File: config.mk
export PLATFORM = asap7
export DESIGN_NAME = uart_xcvr
export DESIGN_NICKNAME = d
export VERILOG_FILES = /design/src/rtl/uart_pkg.sv /design/src/rtl/uart_baud_cnt.sv /design/src/rtl/uart_xcvr.sv
export SDC_FILE = /design/constraint.sdc
export NUM_CORES = 1
export LEC_CHECK = 0
export ABC_AREA = 1
export BUFFER_PORTS_ARGS = -buffer_cell BUFx2_ASAP7_75t_R
export CAP_MARGIN = 20
export CELL_PAD_IN_SITES_DETAIL_PLACEMENT = 0
export CELL_PAD_IN_SITES_GLOBAL_PLACEMENT = 2
export CORE_UTILIZATION = 40
export CORNER = TC
export CTS_CLUSTER_DIAMETER = 40
export DETAILED_ROUTE_END_ITERATION = 10
export MAX_ROUTING_LAYER = M5
export PLACE_DENSITY = 0.92
export SETUP_SLACK_MARGIN = 5.0
export SYNTH_ARGS = -nofsm -noshare
export SYNTH_HDL_FRONTEND = slang
export SYNTH_SLANG_ARGS = --single-unit
File: constraint.sdc
# times in ps, capacitances in fF
create_clock -name clk -period 469 [get_ports clk]
set_clock_uncertainty 10 [all_clocks]
set_input_delay 93.8 -clock clk [delete_from_list [all_inputs] [get_ports clk]]
set_output_delay 93.8 -clock clk [all_outputs]
set_load 0.5 [all_outputs]
File: src/rtl/uart_pkg.sv
// uart_pkg: shared FSM state types and the parity helper for the UART transceiver.
package uart_pkg;

  // Widest data word supported by uart_xcvr.
  localparam int unsigned MAX_SIZE = 9;

  typedef enum logic [2:0] {
    TX_IDLE,
    TX_START,
    TX_DATA,
    TX_PARITY,
    TX_STOP
  } tx_state_t;

  typedef enum logic [2:0] {
    RX_IDLE,
    RX_START,
    RX_DATA,
    RX_PARITY,
    RX_STOP,
    RX_BREAK
  } rx_state_t;

  // Parity bit over a zero-extended word; odd=0 gives even parity.
  function automatic logic parity_bit(input logic [MAX_SIZE-1:0] data, input logic odd);
    return (^data) ^ odd;
  endfunction

endpackage

File: src/rtl/uart_baud_cnt.sv
// uart_baud_cnt: free-running bit-period counter, 0..BAUD_COUNT-1, synchronous clear.
module uart_baud_cnt #(
  parameter int unsigned BAUD_COUNT = 9,
  parameter int unsigned CW         = $clog2(BAUD_COUNT)
) (
  input  logic          clk,
  input  logic          rst,
  input  logic          clr,
  output logic [CW-1:0] cnt,
  output logic          tick_c
);

  localparam logic [CW-1:0] LAST = CW'(BAUD_COUNT - 1);

  assign tick_c = (cnt == LAST);

  // Count one bit period, wrapping on the last cycle or restarting on clear.
  always_ff @(posedge clk or posedge rst) begin
    if (rst) begin
      cnt <= '0;
    end else if (clr || tick_c) begin
      cnt <= '0;
    end else begin
      cnt <= cnt + CW'(1);
    end
  end

endmodule

File: src/rtl/uart_xcvr.sv
// uart_xcvr: full-duplex UART transmitter/receiver with internal loopback.
// Define UART_PARITY_EN to add a parity bit to both directions (PARITY_ODD selects polarity).
module uart_xcvr
  import uart_pkg::*;
#(
  parameter int unsigned SIZE       = 8,
  parameter int unsigned BAUD_COUNT = 9,
  parameter int unsigned STOP_BITS  = 1,
  parameter int unsigned PARITY_ODD = 0
) (
  input  logic            clk,
  input  logic            rst,
  input  logic [SIZE-1:0] data_in,
  input  logic            tx_en,
  input  logic            rx,
  input  logic            loopback,
  output logic            tx,
  output logic            tx_busy,
  output logic [SIZE-1:0] data_out,
  output logic            rx_done,
  output logic            frame_err,
  output logic            parity_err
);

  localparam int unsigned   CW        = $clog2(BAUD_COUNT);
  localparam int unsigned   IW        = $clog2(SIZE);
  localparam logic [IW-1:0] LAST_BIT  = IW'(SIZE - 1);
  localparam logic          STOP_LAST = 1'(STOP_BITS - 1);
  localparam logic [CW-1:0] MID_CNT   = CW'(BAUD_COUNT / 2);

  // ---------------------------------------------------------------- TX
  tx_state_t       tx_state, tx_state_nx;
  logic [IW-1:0]   tx_idx, tx_idx_nx;
  logic            tx_stop, tx_stop_nx;
  logic [SIZE-1:0] tx_word, tx_word_nx;
  logic            tx_bit_c, tx_busy_c;
  logic            tx_clr_c, tx_tick_c;
  logic [CW-1:0]   tx_cnt_unused;

  assign tx_clr_c = (tx_state == TX_IDLE);

  uart_baud_cnt #(.BAUD_COUNT(BAUD_COUNT), .CW(CW)) u_tx_baud (
    .clk    (clk),
    .rst    (rst),
    .clr    (tx_clr_c),
    .cnt    (tx_cnt_unused),
    .tick_c (tx_tick_c)
  );

  // TX state, bit counters and latched word.
  always_ff @(posedge clk or posedge rst) begin
    if (rst) begin
      tx_state <= TX_IDLE;
      tx_idx   <= '0;
      tx_stop  <= 1'b0;
      tx_word  <= '0;
      tx       <= 1'b1;
      tx_busy  <= 1'b0;
    end else begin
      tx_state <= tx_state_nx;
      tx_idx   <= tx_idx_nx;
      tx_stop  <= tx_stop_nx;
      tx_word  <= tx_word_nx;
      tx       <= tx_bit_c;
      tx_busy  <= tx_busy_c;
    end
  end

  // TX next state; a request on the final stop tick chains straight into a new start bit.
  always_comb begin
    tx_state_nx = tx_state;
    tx_idx_nx   = tx_idx;
    tx_stop_nx  = tx_stop;
    tx_word_nx  = tx_word;
    unique case (tx_state)
      TX_IDLE: begin
        if (tx_en) begin
          tx_state_nx = TX_START;
          tx_word_nx  = data_in;
        end
      end
      TX_START: begin
        if (tx_tick_c) begin
          tx_state_nx = TX_DATA;
          tx_idx_nx   = '0;
        end
      end
      TX_DATA: begin
        if (tx_tick_c) begin
          if (tx_idx == LAST_BIT) begin
`ifdef UART_PARITY_EN
            tx_state_nx = TX_PARITY;
`else
            tx_state_nx = TX_STOP;
`endif
            tx_stop_nx = 1'b0;
          end else begin
            tx_idx_nx = tx_idx + IW'(1);
          end
        end
      end
`ifdef UART_PARITY_EN
      TX_PARITY: begin
        if (tx_tick_c) begin
          tx_state_nx = TX_STOP;
          tx_stop_nx  = 1'b0;
        end
      end
`endif
      TX_STOP: begin
        if (tx_tick_c) begin
          if (tx_stop == STOP_LAST) begin
            if (tx_en) begin
              tx_state_nx = TX_START;
              tx_word_nx  = data_in;
            end else begin
              tx_state_nx = TX_IDLE;
            end
          end else begin
            tx_stop_nx = 1'b1;
          end
        end
      end
      default: tx_state_nx = TX_IDLE;
    endcase
  end

  // TX line level and busy flag for the upcoming cycle.
  always_comb begin
    tx_bit_c  = 1'b1;
    tx_busy_c = 1'b1;
    unique case (tx_state_nx)
      TX_IDLE:   tx_busy_c = 1'b0;
      TX_START:  tx_bit_c  = 1'b0;
      TX_DATA:   tx_bit_c  = tx_word_nx[tx_idx_nx];
`ifdef UART_PARITY_EN
      TX_PARITY: tx_bit_c  = parity_bit(MAX_SIZE'(tx_word_nx), (PARITY_ODD != 0));
`endif
      default:   tx_bit_c  = 1'b1;
    endcase
  end

  // ---------------------------------------------------------------- RX
  rx_state_t       rx_state, rx_state_nx;
  logic [IW-1:0]   rx_idx, rx_idx_nx;
  logic [SIZE-1:0] rx_sh;
  logic            rx_src_c, rx_s1, rx_s2, rx_prev;
  logic            rx_fall_c, rx_mid_c;
  logic            rx_clr_c, rx_tick_c;
  logic [CW-1:0]   rx_cnt;
  logic            rx_shift_c, rx_done_c, rx_ferr_c;
`ifdef UART_PARITY_EN
  logic            rx_par, rx_par_smp_c, rx_perr_c;
`else
  logic            parity_odd_unused;
  assign parity_odd_unused = (PARITY_ODD != 0);
`endif

  assign rx_src_c  = loopback ? tx : rx;
  assign rx_fall_c = rx_prev & ~rx_s2;
  assign rx_mid_c  = (rx_cnt == MID_CNT);

  uart_baud_cnt #(.BAUD_COUNT(BAUD_COUNT), .CW(CW)) u_rx_baud (
    .clk    (clk),
    .rst    (rst),
    .clr    (rx_clr_c),
    .cnt    (rx_cnt),
    .tick_c (rx_tick_c)
  );

  // Two-flop synchroniser plus one history flop for falling-edge detection.
  always_ff @(posedge clk or posedge rst) begin
    if (rst) begin
      rx_s1   <= 1'b1;
      rx_s2   <= 1'b1;
      rx_prev <= 1'b1;
    end else begin
      rx_s1   <= rx_src_c;
      rx_s2   <= rx_s1;
      rx_prev <= rx_s2;
    end
  end

  // RX state register.
  always_ff @(posedge clk or posedge rst) begin
    if (rst) begin
      rx_state <= RX_IDLE;
      rx_idx   <= '0;
    end else begin
      rx_state <= rx_state_nx;
      rx_idx   <= rx_idx_nx;
    end
  end

  // RX next state; a low stop sample parks in BREAK until the line recovers.
  always_comb begin
    rx_state_nx = rx_state;
    rx_idx_nx   = rx_idx;
    unique case (rx_state)
      RX_IDLE: begin
        if (rx_fall_c) rx_state_nx = RX_START;
      end
      RX_START: begin
        if (rx_mid_c) begin
          rx_state_nx = rx_s2 ? RX_IDLE : RX_DATA;
          rx_idx_nx   = '0;
        end
      end
      RX_DATA: begin
        if (rx_tick_c) begin
          if (rx_idx == LAST_BIT) begin
`ifdef UART_PARITY_EN
            rx_state_nx = RX_PARITY;
`else
            rx_state_nx = RX_STOP;
`endif
          end else begin
            rx_idx_nx = rx_idx + IW'(1);
          end
        end
      end
`ifdef UART_PARITY_EN
      RX_PARITY: begin
        if (rx_tick_c) rx_state_nx = RX_STOP;
      end
`endif
      RX_STOP: begin
        if (rx_tick_c) rx_state_nx = rx_s2 ? RX_IDLE : RX_BREAK;
      end
      RX_BREAK: begin
        if (rx_s2) rx_state_nx = RX_IDLE;
      end
      default: rx_state_nx = RX_IDLE;
    endcase
  end

  // RX controls: counter restarts at the start midpoint so later samples land mid-bit.
  always_comb begin
    rx_clr_c   = 1'b1;
    rx_shift_c = 1'b0;
    rx_done_c  = 1'b0;
    rx_ferr_c  = 1'b0;
`ifdef UART_PARITY_EN
    rx_par_smp_c = 1'b0;
    rx_perr_c    = 1'b0;
`endif
    unique case (rx_state)
      RX_START: rx_clr_c = rx_mid_c;
      RX_DATA: begin
        rx_clr_c   = 1'b0;
        rx_shift_c = rx_tick_c;
      end
`ifdef UART_PARITY_EN
      RX_PARITY: begin
        rx_clr_c     = 1'b0;
        rx_par_smp_c = rx_tick_c;
      end
`endif
      RX_STOP: begin
        rx_clr_c  = 1'b0;
        rx_done_c = rx_tick_c;
        rx_ferr_c = rx_tick_c & ~rx_s2;
`ifdef UART_PARITY_EN
        rx_perr_c = rx_tick_c &
                    (rx_par != parity_bit(MAX_SIZE'(rx_sh), (PARITY_ODD != 0)));
`endif
      end
      default: rx_clr_c = 1'b1;
    endcase
  end

  // RX shift register and registered result pulses.
  always_ff @(posedge clk or posedge rst) begin
    if (rst) begin
      rx_sh     <= '0;
      data_out  <= '0;
      rx_done   <= 1'b0;
      frame_err <= 1'b0;
    end else begin
      if (rx_shift_c) rx_sh <= {rx_s2, rx_sh[SIZE-1:1]};
      if (rx_done_c) data_out <= rx_sh;
      rx_done   <= rx_done_c;
      frame_err <= rx_ferr_c;
    end
  end

`ifdef UART_PARITY_EN
  // Received parity bit and mismatch pulse.
  always_ff @(posedge clk or posedge rst) begin
    if (rst) begin
      rx_par     <= 1'b0;
      parity_err <= 1'b0;
    end else begin
      if (rx_par_smp_c) rx_par <= rx_s2;
      parity_err <= rx_perr_c;
    end
  end
`else
  assign parity_err = 1'b0;
`endif

endmodule

# == After elaboration in Yosys (flattened, before gate mapping) ==
# Index checks and enable logic that the tools add are counted.
# W data, S select, Z words.
# word_totals
regBits,52
latch_bits,0
mem_bits_rw,0
rom_bits,0
in_bits,13
output_inout_bits,13
wordCells,105
memories,0
# classes
n_addsub,4
multipliers,0
div_mod_pow,0
magnitude_cmp,1
eq_ne,24
shifts,0
muxes,45
n_bitwise,3
n_reduce_logical,11
# op_table
op,count
$mux W3,19
$mux W8,3
$ne A2 B2 Y1 const B,8
$pmux W8 S2,1
$eq A3 B3 Y1 const B,5
$pmux W3 S5,1
$pmux W3 S2,2
$pmux W3 S4,1
$mux W1,11
$eq A3 B1 Y1 const B,3
$eq A3 B2 Y1 const B,3
$logic_not A3 Y1,3
$add A4 B1 Y4 const B,2
$eq A4 B4 Y1 const B,2
$mux W4,2
$reduce_and A4 Y1,2
$add A3 B1 Y3 const B,2
$pmux W1 S2,3
$reduce_and A6 Y1,1
$eq A4 B3 Y1 const B,1
$lt A3 B4 Y1 const B,1
$ne A2 B1 Y1 const B,2
$reduce_bool A2 Y1,2
$bmux W1 S3,1
5 further kinds,7

# == Logic depth before layout (Yosys ltp) ==
# Gate-level depths: netlist of the first run.
# depth
ltp_word,7
mapped_depth,11
ltp_nobuf,11

# == Modules after synthesis ==
# Synthesis of the first run repeated with hierarchy kept, for this count alone.
# hier_totals
cells_unflattened,276
hier_area_um2,39.628
# by_module_without_submodules
module,instances,cells_per_inst,area_each_um2
uart_xcvr,1,228,33.009
uart_baud_cnt,2,24,3.310

# == Worst setup path after synthesis of the first run ==
# Ideal clock, no wire load.
# synth_path
path_type,register to register
from,register u_tx_baud.cnt[2]
to,register tx
setup_ps,23.2
arrival_ps,263.6
path_slack_ps,172.3
path_stages_with_launch,12
n_path_buf,0
cell_sequence,DFFASRHQNx1 INVx2 NOR2x1 NAND2x2 NOR2x2 NAND3x2 NAND2x2 INVx3 NOR2x1 OAI21x1 NOR2x1 OAI21x1
# synth_between
elab_chain_len,6
# synth_rtl
element,line_no,text
"start, declared",uart_baud_cnt.sv:9,"output logic [CW-1:0] cnt,"
"start signal, assigned",uart_baud_cnt.sv:24,cnt <= cnt + CW'(1);
$eq A4 B4 Y1 (*),uart_baud_cnt.sv:15,assign tick_c = (cnt == LAST);
"$mux W3, on equally long branches","uart_xcvr.sv:89, uart_xcvr.sv:83",
$pmux W3 S2 (*),uart_xcvr.sv:75,unique case (tx_state)
named net tx_idx_nx[0],uart_xcvr.sv:33,"logic [IW-1:0] tx_idx, tx_idx_nx;"
$bmux W1 S3 (*),uart_xcvr.sv:135,TX_DATA: tx_bit_c = tx_word_nx[tx_idx_nx];
$mux W1 (not written as such) (*),uart_xcvr.sv:135,
$pmux W1 S2 (*),uart_xcvr.sv:132,unique case (tx_state_nx)
named net tx_bit_c,uart_xcvr.sv:36,"logic tx_bit_c, tx_busy_c;"
"end signal, assigned",uart_xcvr.sv:64,tx <= tx_bit_c;
"end, declared",uart_xcvr.sv:17,"output logic tx,"
# The timed path passes the listed nets; every way through them passes the cells marked *. The select of a mux whose other input is x is not followed.
# A chain may end at the register's enable or synchronous reset.

# == Worst setup path after layout of the first run ==
# Ends and elaborated chain as after synthesis.

==> results.yml, run 1 <==
run_status:
  status: "complete, no violations"
setup_path:
  crit_type: "register to register"
  cp-startpoint: "u_tx_baud.cnt[2]$_DFF_PP0_"
  rr_startpoint: "u_tx_baud.cnt[2]$_DFF_PP0_"
  critPathLaunchType: "register"
  reg2reg_to: "tx$_DFF_PP1_"
  cp.required_ps: 500
  cp-end-kind: "register"
  cp_max_fo: 7
  crit_arrival_ps: 353
  worstRegToRegCells: 11
  timing.reg2reg.setup_slack_ps: 147
timing:
  relSlewSlack: 0.561
  totalNegativeSetupSlack_ps: 0
  finalSetupViolCount: 0
  grt_setup_unrepaired: "false"
  drv_slew: 0
  max_freq_mhz: 3110
  fin_crit_sh: 0.686
  hold_violations: 0
  layout_min_cycle_time_ps: 322
  worst_slew_pin_slew_ps: 140
  hold_slack_ps: 27.4
global_routing:
  overflow: 0
  grt_pass1_wl_microns: 972
  grt_max_degree: 32
  grt_pass1_vias: 2175
  grt_use_total: 0.0697
floorplanning:
  fp-row-count: 35
  io_pins: 26
  die_w_microns: 11.7
  core_area_sq_um: 91.9
  die_h_microns: 11.7
  start_util: 0.414
  die_area_sq_um: 138
routing:
  drtAntennaViolNets: 0
  drt_pass1_iterations: 3
  drt-initial-drc-count: 80
  via_per_inst: 5.60
  vias: 2298
  drc: 0
  wirelength_microns: 553
  wl_per_cell_microns: 1.35
hold_path:
  hold_start: "rx_s1$_DFF_PP1_"
  hold_class: "register to register"
  holdPathStages: 1
  hold-path-endpoint: "rx_s2$_DFF_PP1_"
finish:
  fin_cells: 410
  area_growth_pct: 16.1
  n_fill_cell: 490
  multiInputGateArea_sq_um: 15.9
  drive_above_1_share: 0.200
  layout_common_cells: "DFFASRHQNx1 (51), TIEHIx1 (51), INVx1 (41)"
  antennaDiodeCount: 0
  register_area_sq_um: 19.3
  layout.nets: 352
yosys:
  synth_seq_area_share: 0.509
  syn_inst: 263
  synth_area_leader_cell: "DFFASRHQNx1"
  avgSynthCellArea_sq_um: 0.144
  yosysUniqueCellTypes: 27
  synth_area_leaders: "DFFASRHQNx1 (51%), NOR2x1 (7.6%), OAI21x1 (6.8%), NAND2x1 (5.1%), INVx1 (4.8%)"
  ys_ff_latch: 51
  synth_top_area_frac: 0.509
  syn-cell-area_sq_um: 38.0
  yosysWarningCount: 1
clock_tree:
  root_buffer: "BUFx2"
  htree_levels: 2
  ctsResizeCount: 0
  cts-buffers-inserted: 5
  cts.reportedPaths.clkPinSlew_ps: 52
  clk_latency_ps: 60
  clockBufferDepth: 2
  cts_tree: "done"
  cts_sinks: 51
  ctsHoldBuffers: 0
  cts_setup_buffers: 0
power:
  vdd_drop_max_mv: 2.81
  p_per_area_nw_per_um2: 8630
  p_leak_nw: 28.2
  total_power_mw: 0.381
placement:
  place_inst: 402
  dp_hpwl_microns: 430
  gp_congestion: 0.549
  io_buffer_count: 24
job:
  cap_violations: 0
## routing by layer
layer,up-vias,track usage,wire length (microns)
M2,1269,0.125,231
M5,0,0.0124,15
M7,-,-,0
M4,19,0.0178,37
M3,85,0.107,268
M1,925,-,-
M6,0,-,0
## through the flow
step / area (sq um) / setup WS (ps) / util
CTS: 44.1 / 146 / 0.480
floorplan: 40.2 / 164 / -
global placement: 43.4 / 158 / 0.473
global route: 44.1 / 129 / 0.480
finish: 44.1 / 147 / 0.480
detailed placement: 43.4 / 155 / 0.473
## state kept, by name, indices dropped and copies added (netlist names)
name,count
tx,1
rx_prev,1
u_tx_baud.cnt,4
rx_state,3
tx_state,3
frame_err,1
u_rx_baud.cnt,4
rx_s2,1
tx_busy,1
tx_idx,3
data_out,8
tx_word,8
rx_s1,1
rx_done,1
rx_sh,8
rx_idx,3
## where the power goes
group	switching, mW	total (mW)	internal, mW
clock network	0.0451	0.0601	0.0150
registers	0.0265	0.162	0.135
logic	0.0892	0.159	0.0696
total	0.161	0.381	0.220
## synth_stat cells
cell type	count
DFFASRHQNx1	51
INVx1	42
NOR2x1	33
NAND2x1	22
OAI21x1	22
AO21x1	20
OA21x2	15
AND3x1	10
OR3x1	8
AND2x2	7
AOI21x1	5
BUFx2	5
NAND3x1	4
INVx2	3
NAND2x2	3
AO22x1	2
AND2x4	1
BUFx12f	1
INVx3	1
NAND3x2	1
NOR2x2	1
NOR3x1	1
OR2x2	1
OR4x1	1
TIEHIx1	1
TIELOx1	1
XOR2x2	1
## critical path: stages (launching register included)
cell	delay [ps]
DFFASRHQNx1	85
INVx2	18
NOR2x1	17
NAND2x2	31
NOR3x1	21
NOR2x1	24
NAND2x2	24
INVx3	16
NOR2x1	13
OAI21x1	16
NOR2x1	13
OAI21x1	13
## logic make-up after synthesis
family                 count (synthesis)  share of synthesized area
flip-flops                            51                      0.509
other                                  2                    0.00230
buffers and inverters                 52                     0.0714
XOR/XNOR                               1                    0.00422
AO/OA/AOI/OAI                         64                      0.176
AND/OR/NAND/NOR                       93                      0.237
## worst max path at each step
stage / to / slack [ps] / cells past startpoint
after global routing: tx$_DFF_PP1_ / 129 / 11
after detailed placement: tx$_DFF_PP1_ / 155 / 11
after floorplan: rx_prev$_DFF_PP1_ / 164 / 1
final: tx$_DFF_PP1_ / 147 / 11
after global placement: tx$_DFF_PP1_ / 158 / 9
after CTS: tx$_DFF_PP1_ / 146 / 11
## layout make-up
class	count	area share
Sequential cell	51	0.438
Multi-Input combinational cell	158	0.360
Tie cell	52	0.0516
Inverter	46	0.0476
Tap cell	70	0.0463
Timing Repair Buffer	25	0.0417
Clock buffer	5	0.00826
Clock inverter	3	0.00661
(Power assumes the default switching activity.)
==> inputs of run 2 (changes only) <==
--- a/config.mk
+++ b/config.mk
@@ -10,12 +10,12 @@
 export CAP_MARGIN = 20
 export CELL_PAD_IN_SITES_DETAIL_PLACEMENT = 0
 export CELL_PAD_IN_SITES_GLOBAL_PLACEMENT = 2
-export CORE_UTILIZATION = 40
+export CORE_UTILIZATION = 37
 export CORNER = TC
 export CTS_CLUSTER_DIAMETER = 40
 export DETAILED_ROUTE_END_ITERATION = 10
 export MAX_ROUTING_LAYER = M5
-export PLACE_DENSITY = 0.92
+export PLACE_DENSITY = 0.9
 export SETUP_SLACK_MARGIN = 5.0
 export SYNTH_ARGS = -nofsm -noshare
 export SYNTH_HDL_FRONTEND = slang
==> constraint.sdc (replaced) <==
# times in ps, capacitances in fF
create_clock -name clk -period 270 [get_ports clk]
set_clock_uncertainty 10 [all_clocks]
set_input_delay 54 -clock clk [delete_from_list [all_inputs] [get_ports clk]]
set_output_delay 54 -clock clk [all_outputs]
set_load 0.5 [all_outputs]
==> run 2 against run 1 <==
  * Total power grew 96%
  * Count of clock-buffer cells in the layout unchanged
  * Global-route usage grew 0.13 points
  * Highest routed layer unchanged
  * Critical path depth unchanged
  * Wire length increased by 10%
  * Worst hold slack got worse by 13 ps
  * Sequential cell count unchanged
  * Largest power group is now combinational cells
  * Clock power rose by 75%
  * Register-to-register slack got worse by 170 ps
  * Setup slack lost 170 ps
  * Final area grew 12%
  * The run now ends with negative setup slack unresolved
  * Non-clock buffer count grew 49
==> results.yml, run 2 (synthesis results as in run 1) <==
run_status:
  status: "complete, but fails checks"
  violations: "negative setup slack"
clock_tree:
  cts.reportedPaths.clkPinSlew_ps: 50
  cts_sinks: 51
  root_buffer: "BUFx2"
  clockBufferDepth: 2
  cts_tree: "done"
  cts-buffers-inserted: 5
  htree_levels: 2
  clk_latency_ps: 60
timing:
  hold_slack_ps: 14.6
  max_freq_mhz: 3390
  relSlewSlack: 0.610
  layout_min_cycle_time_ps: 295
  fin_ws_ps: -24.7
  fin_crit_sh: 1.09
  drv_slew: 0
  finalSetupViolCount: 1
  worst_slew_pin_slew_ps: 125
  grt_setup_unrepaired: "true"
  hold_violations: 0
finish:
  reg.largest.list: "data_out: 8 flops, rx_sh: 8 flops, tx_word: 8 flops"
  layout.nets: 403
  drive_above_1_share: 0.335
  fin_cells: 465
  final_util: 0.490
  antennaDiodeCount: 0
  layout_common_cells: "DFFASRHQNx1 (51), TIEHIx1 (51), BUFx2 (38)"
  area_growth_pct: 30.0
placement:
  gp_congestion: 0.540
  io_buffer_count: 24
  place_inst: 441
  dp_hpwl_microns: 463
  pre_cts_slack_ps: -28.0
floorplanning:
  io_pins: 26
  fp-row-count: 37
  core_area_sq_um: 101
  start_util: 0.377
  die_area_sq_um: 147
  die_w_microns: 12.1
  die_h_microns: 12.1
setup_path:
  critPathTopFamily: "simple AND/OR/NAND/NOR gates"
  crit_chain: "NAND2x2 -> INVx2 -> NAND2x2 -> NOR3x1 -> NOR2x1 -> NAND2x2 -> INVx3 -> NOR2x1 -> OAI21x1 -> NOR2x1 -> OAI21x1"
  rr_startpoint: "u_tx_baud.cnt[1]$_DFF_PP0_"
  crit_arrival_ps: 327
  critPathSlowestCell: "DFFASRHQNx1"
  critPathMaxStageDelay_ps: 78
  cp_num_buf_inv: 2
  cp.required_ps: 302
  cp_max_fo: 6
  cp-startpoint: "u_tx_baud.cnt[1]$_DFF_PP0_"
  crit_type: "register to register"
  critPathLaunchType: "register"
  cp-end-kind: "register"
global_routing:
  overflow: 0
  grt_use_total: 0.0710
  m2_usage: 0.119
  use_m4: 0.0164
  grt_pass1_wl_microns: 1080
  grt_pass1_vias: 2430
  m3_usage: 0.118
  top_usage_layer: "M2"
  grt_max_degree: 27
power:
  p_per_area_nw_per_um2: 15100
  p_leak_nw: 37.2
  vdd_drop_max_mv: 6.59
  total_power_mw: 0.747
hold_path:
  hold_start: "data_in[7]"
  hold_class: "input pin to register"
routing:
  wl_per_cell_microns: 1.31
  drc: 0
  drt_pass1_iterations: 4
  via_per_inst: 5.42
  wirelength_microns: 609
  drt-initial-drc-count: 65
  drtAntennaViolNets: 0
  vias: 2519
job:
  cap_violations: 0
run 2: cell types whose count changed in the layout (fill, tap and decap cells not counted), moves of 2 or more:
cell,previous run,this run
INVx2,4,10
INVx1,41,35
AND3x1,10,8
BUFx3,1,37
NAND2x2,3,5
BUFx6f,0,4
BUFx2,29,38
run 2: timing repair:
action | 4_1_cts | 5_1_grt
setup buffers | 3 | 2
hold buffers | 7 | 2
hold endpoints to repair | 6 | 2
endpoints found under the setup margin | 17 | 17
resized for setup | 8 | 8
pin swaps | 8 | 16
cloned | 2 | 0
run 2: through the flow:
stage          cell area, sq um  setup TNS (ps)
5_1_grt                    49.4           -58.8
6_report                   49.4           -24.7
3_5_place_dp               46.9           -28.0
2_1_floorplan              40.5           -43.9
3_3_place_gp               46.9           -21.3
4_1_cts                    48.8           -24.2
run 2: worst min-delay path: stages:
cell     delay, ps
BUFx2           15
NAND2x1         12
OAI21x1         10
BUFx3           17
run 2: layout make-up:
type | instances | area (sq um)
tap | 74 | 2.16
clock inverter | 3 | 0.292
tie | 52 | 2.27
clock buffer | 5 | 0.365
fill | 562 | 51.5
multi-input combinational | 160 | 16.6
inverter | 46 | 2.19
sequential | 51 | 19.3
timing repair buffer | 74 | 6.23
run 2: power by group:
group | internal [mW] | switching [mW]
sequential | 0.235 | 0.0364
clock | 0.0261 | 0.0786
combinational | 0.181 | 0.189
run 2: routing by layer:
| layer | wire, microns | vias to the layer above |
|---|---|---|
| M6 | 0 | 0 |
| M4 | 36 | 18 |
| M7 | 0 | - |
| M5 | 13 | 0 |
| M2 | 241 | 1386 |
| M3 | 318 | 87 |
| M1 | - | 1028 |
run 2: path summary, 6_finish.rpt:
kind	cells after the start	to	slack [ps]
min reg2reg	1	rx_s2$_DFF_PP1_	34
max	11	tx$_DFF_PP1_	-25
min	4	tx_word[7]$_DFF_PP0_	15
max reg2reg	11	tx$_DFF_PP1_	-25
min in group asynchronous	3	u_rx_baud.cnt[2]$_DFF_PP0_	18
max in group asynchronous	4	rx_state[2]$_DFFE_PP0P_	154
==> inputs of run 3 (changes only) <==
--- a/config.mk
+++ b/config.mk
@@ -10,12 +10,12 @@
 export CAP_MARGIN = 20
 export CELL_PAD_IN_SITES_DETAIL_PLACEMENT = 0
 export CELL_PAD_IN_SITES_GLOBAL_PLACEMENT = 2
-export CORE_UTILIZATION = 37
+export CORE_UTILIZATION = 31
 export CORNER = TC
 export CTS_CLUSTER_DIAMETER = 40
 export DETAILED_ROUTE_END_ITERATION = 10
 export MAX_ROUTING_LAYER = M5
-export PLACE_DENSITY = 0.9
+export PLACE_DENSITY = 0.8
 export SETUP_SLACK_MARGIN = 5.0
 export SYNTH_ARGS = -nofsm -noshare
 export SYNTH_HDL_FRONTEND = slang
==> run 3 against run 2 <==
  * The flow still finishes with violations (negative setup slack)
  * First-iteration DRC count decreased by 35%
  * Sequential power about the same
  * Global-route usage decreased by 0.90 points
  * Clock power increased by 19%
  * Final area decreased by 0.77%
==> results.yml, run 3 (synthesis results as in run 1) <==
finish:
  reg.largest.list: "data_out: 8 flops, rx_sh: 8 flops, tx_word: 8 flops"
  n_fill_cell: 633
  area_growth_pct: 29.0
  drive_above_1_share: 0.313
  layout_common_cells: "DFFASRHQNx1 (51), TIEHIx1 (51), BUFx3 (39)"
  layout.nets: 395
  antennaDiodeCount: 0
  fin_cells: 463
  register_area_sq_um: 19.3
  multiInputGateArea_sq_um: 16.2
job:
  cap_violations: 0
clock_tree:
  htree_levels: 2
  cts_sinks: 51
  cts_tree: "done"
  clk_latency_ps: 61
  clockBufferDepth: 2
  cts-buffers-inserted: 5
  root_buffer: "BUFx4"
  cts.reportedPaths.clkPinSlew_ps: 31
power:
  p_leak_nw: 36.6
  vdd_drop_max_mv: 5.09
  p_per_area_nw_per_um2: 15400
placement:
  place_inst: 447
  io_buffer_count: 24
  gp_congestion: 0.518
  dp_hpwl_microns: 481
run_status:
  status: "complete, but fails checks"
  violations: "negative setup slack"
setup_path:
  critPathMaxStageDelay_ps: 79
  worst-path-stages: 11
  cp_num_buf_inv: 2
  cp_max_fo: 5
  critPathLaunchType: "register"
  cp-end-kind: "register"
  crit_type: "register to register"
  cp.required_ps: 303
  critPathTopFamily: "simple AND/OR/NAND/NOR gates"
  crit_chain: "INVx2 -> NOR2x1 -> NAND2x2 -> NOR3x1 -> NOR2x1 -> NAND2x2 -> BUFx6f -> OAI21x1 -> OAI21x1 -> NOR2x1 -> OAI21x1"
  crit_arrival_ps: 325
  worstRegToRegCells: 11
  critPathSlowestCell: "DFFASRHQNx1"
  timing.reg2reg.setup_slack_ps: -23
routing:
  drt-initial-drc-count: 42
  wirelength_microns: 614
  drtAntennaViolNets: 0
  drc: 0
  wl_per_cell_microns: 1.33
  drt_pass1_iterations: 3
  via_per_inst: 5.30
  vias: 2453
timing:
  relSlewSlack: 0.627
  hold_slack_ps: 1.87
  hold_violations: 0
  grt_setup_unrepaired: "true"
  worst_slew_pin_slew_ps: 119
  fin_crit_sh: 1.08
  fin_ws_ps: -22.8
  max_freq_mhz: 3420
  drv_slew: 0
  layout_min_cycle_time_ps: 293
  finalSetupViolCount: 1
floorplanning:
  die_area_sq_um: 171
  die_w_microns: 13.1
  die_h_microns: 13.1
  io_pins: 26
  core_area_sq_um: 119
  fp-row-count: 40
  start_util: 0.319
global_routing:
  grt_pass1_vias: 2370
  grt_pass1_wl_microns: 1040
  overflow: 0
  grt_use_total: 0.0620
  grt_max_degree: 26
hold_path:
  hold_class: "input pin to async pin"
[run 3: cell type report]
| class | count | area share |
|---|---|---|
| clock inverters | 3 | 0.0113 |
| clock buffers | 5 | 0.0104 |
| inverters | 46 | 0.0443 |
| tie cells | 52 | 0.0464 |
| repair buffers | 67 | 0.116 |
| flip-flops and latches | 51 | 0.394 |
| multi-input cells | 159 | 0.330 |
| well taps | 80 | 0.0476 |
[run 3: layer usage]
metal  wire, microns  GRT usage  part of all wire  vias up
M1                 -          -                 -     1011
M2               255      0.108              0.42     1371
M3               309     0.0948              0.50       56
M4                34     0.0174             0.055       15
M5                15     0.0130             0.024        0
M6                 0          -                 0        0
M7                 0          -                 0        -
[run 3: power by group]
group	total [mW]	leakage, nW	switching, mW	internal, mW
clock network	0.125	1.03	0.0828	0.0423
logic	0.357	27.7	0.186	0.171
registers	0.272	7.87	0.0358	0.236
total	0.754	36.6	0.304	0.449
[run 3: path summary, 6_finish.rpt]
check,from,endpoint
setup / recovery,u_tx_baud.cnt[2]$_DFF_PP0_,tx$_DFF_PP1_
max in group asynchronous,rst,tx_word[7]$_DFF_PP0_
min in group clk,loopback,rx_s1$_DFF_PP1_
hold reg to reg,rx_s1$_DFF_PP1_,rx_s2$_DFF_PP1_
hold / removal,rst,u_rx_baud.cnt[0]$_DFF_PP0_
setup reg to reg,u_tx_baud.cnt[2]$_DFF_PP0_,tx$_DFF_PP1_
[run 3: per-stage QoR]
| stage | instance area, sq um | util | setup slack, ps | power, mW | TNS (ps) |
|---|---|---|---|---|---|
| floorplan | 40.5 | - | -25.4 | 0.545 | -43.9 |
| global placement | 47.1 | 0.396 | -21.5 | 0.618 | -21.5 |
| detailed placement | 47.1 | 0.396 | -27.0 | 0.623 | -27.3 |
| CTS | 48.8 | 0.410 | -24.2 | 0.758 | -24.2 |
| global route | 49.0 | 0.412 | -36.1 | 0.785 | -49.3 |
| finish | 49.0 | 0.412 | -22.8 | 0.754 | -22.8 |
[run 3: worst register-to-register path: cells and delay by family (launching register included)]
family          cells  stage delay (ps)
compound gates      3               41
buf+inv             2               37
flops               1               79
simple gates        6              108
[run 3: timing repair]
| item | in CTS | in global routing |
|---|---|---|
| pin swaps | 9 | 5 |
| hold endpoints to repair | 0 | 1 |
| resized for setup | 3 | 6 |
| gates cloned | 0 | 1 |
| hold buffers | 0 | 1 |
| setup buffers | 6 | 0 |
| setup endpoints to repair | 5 | 19 |
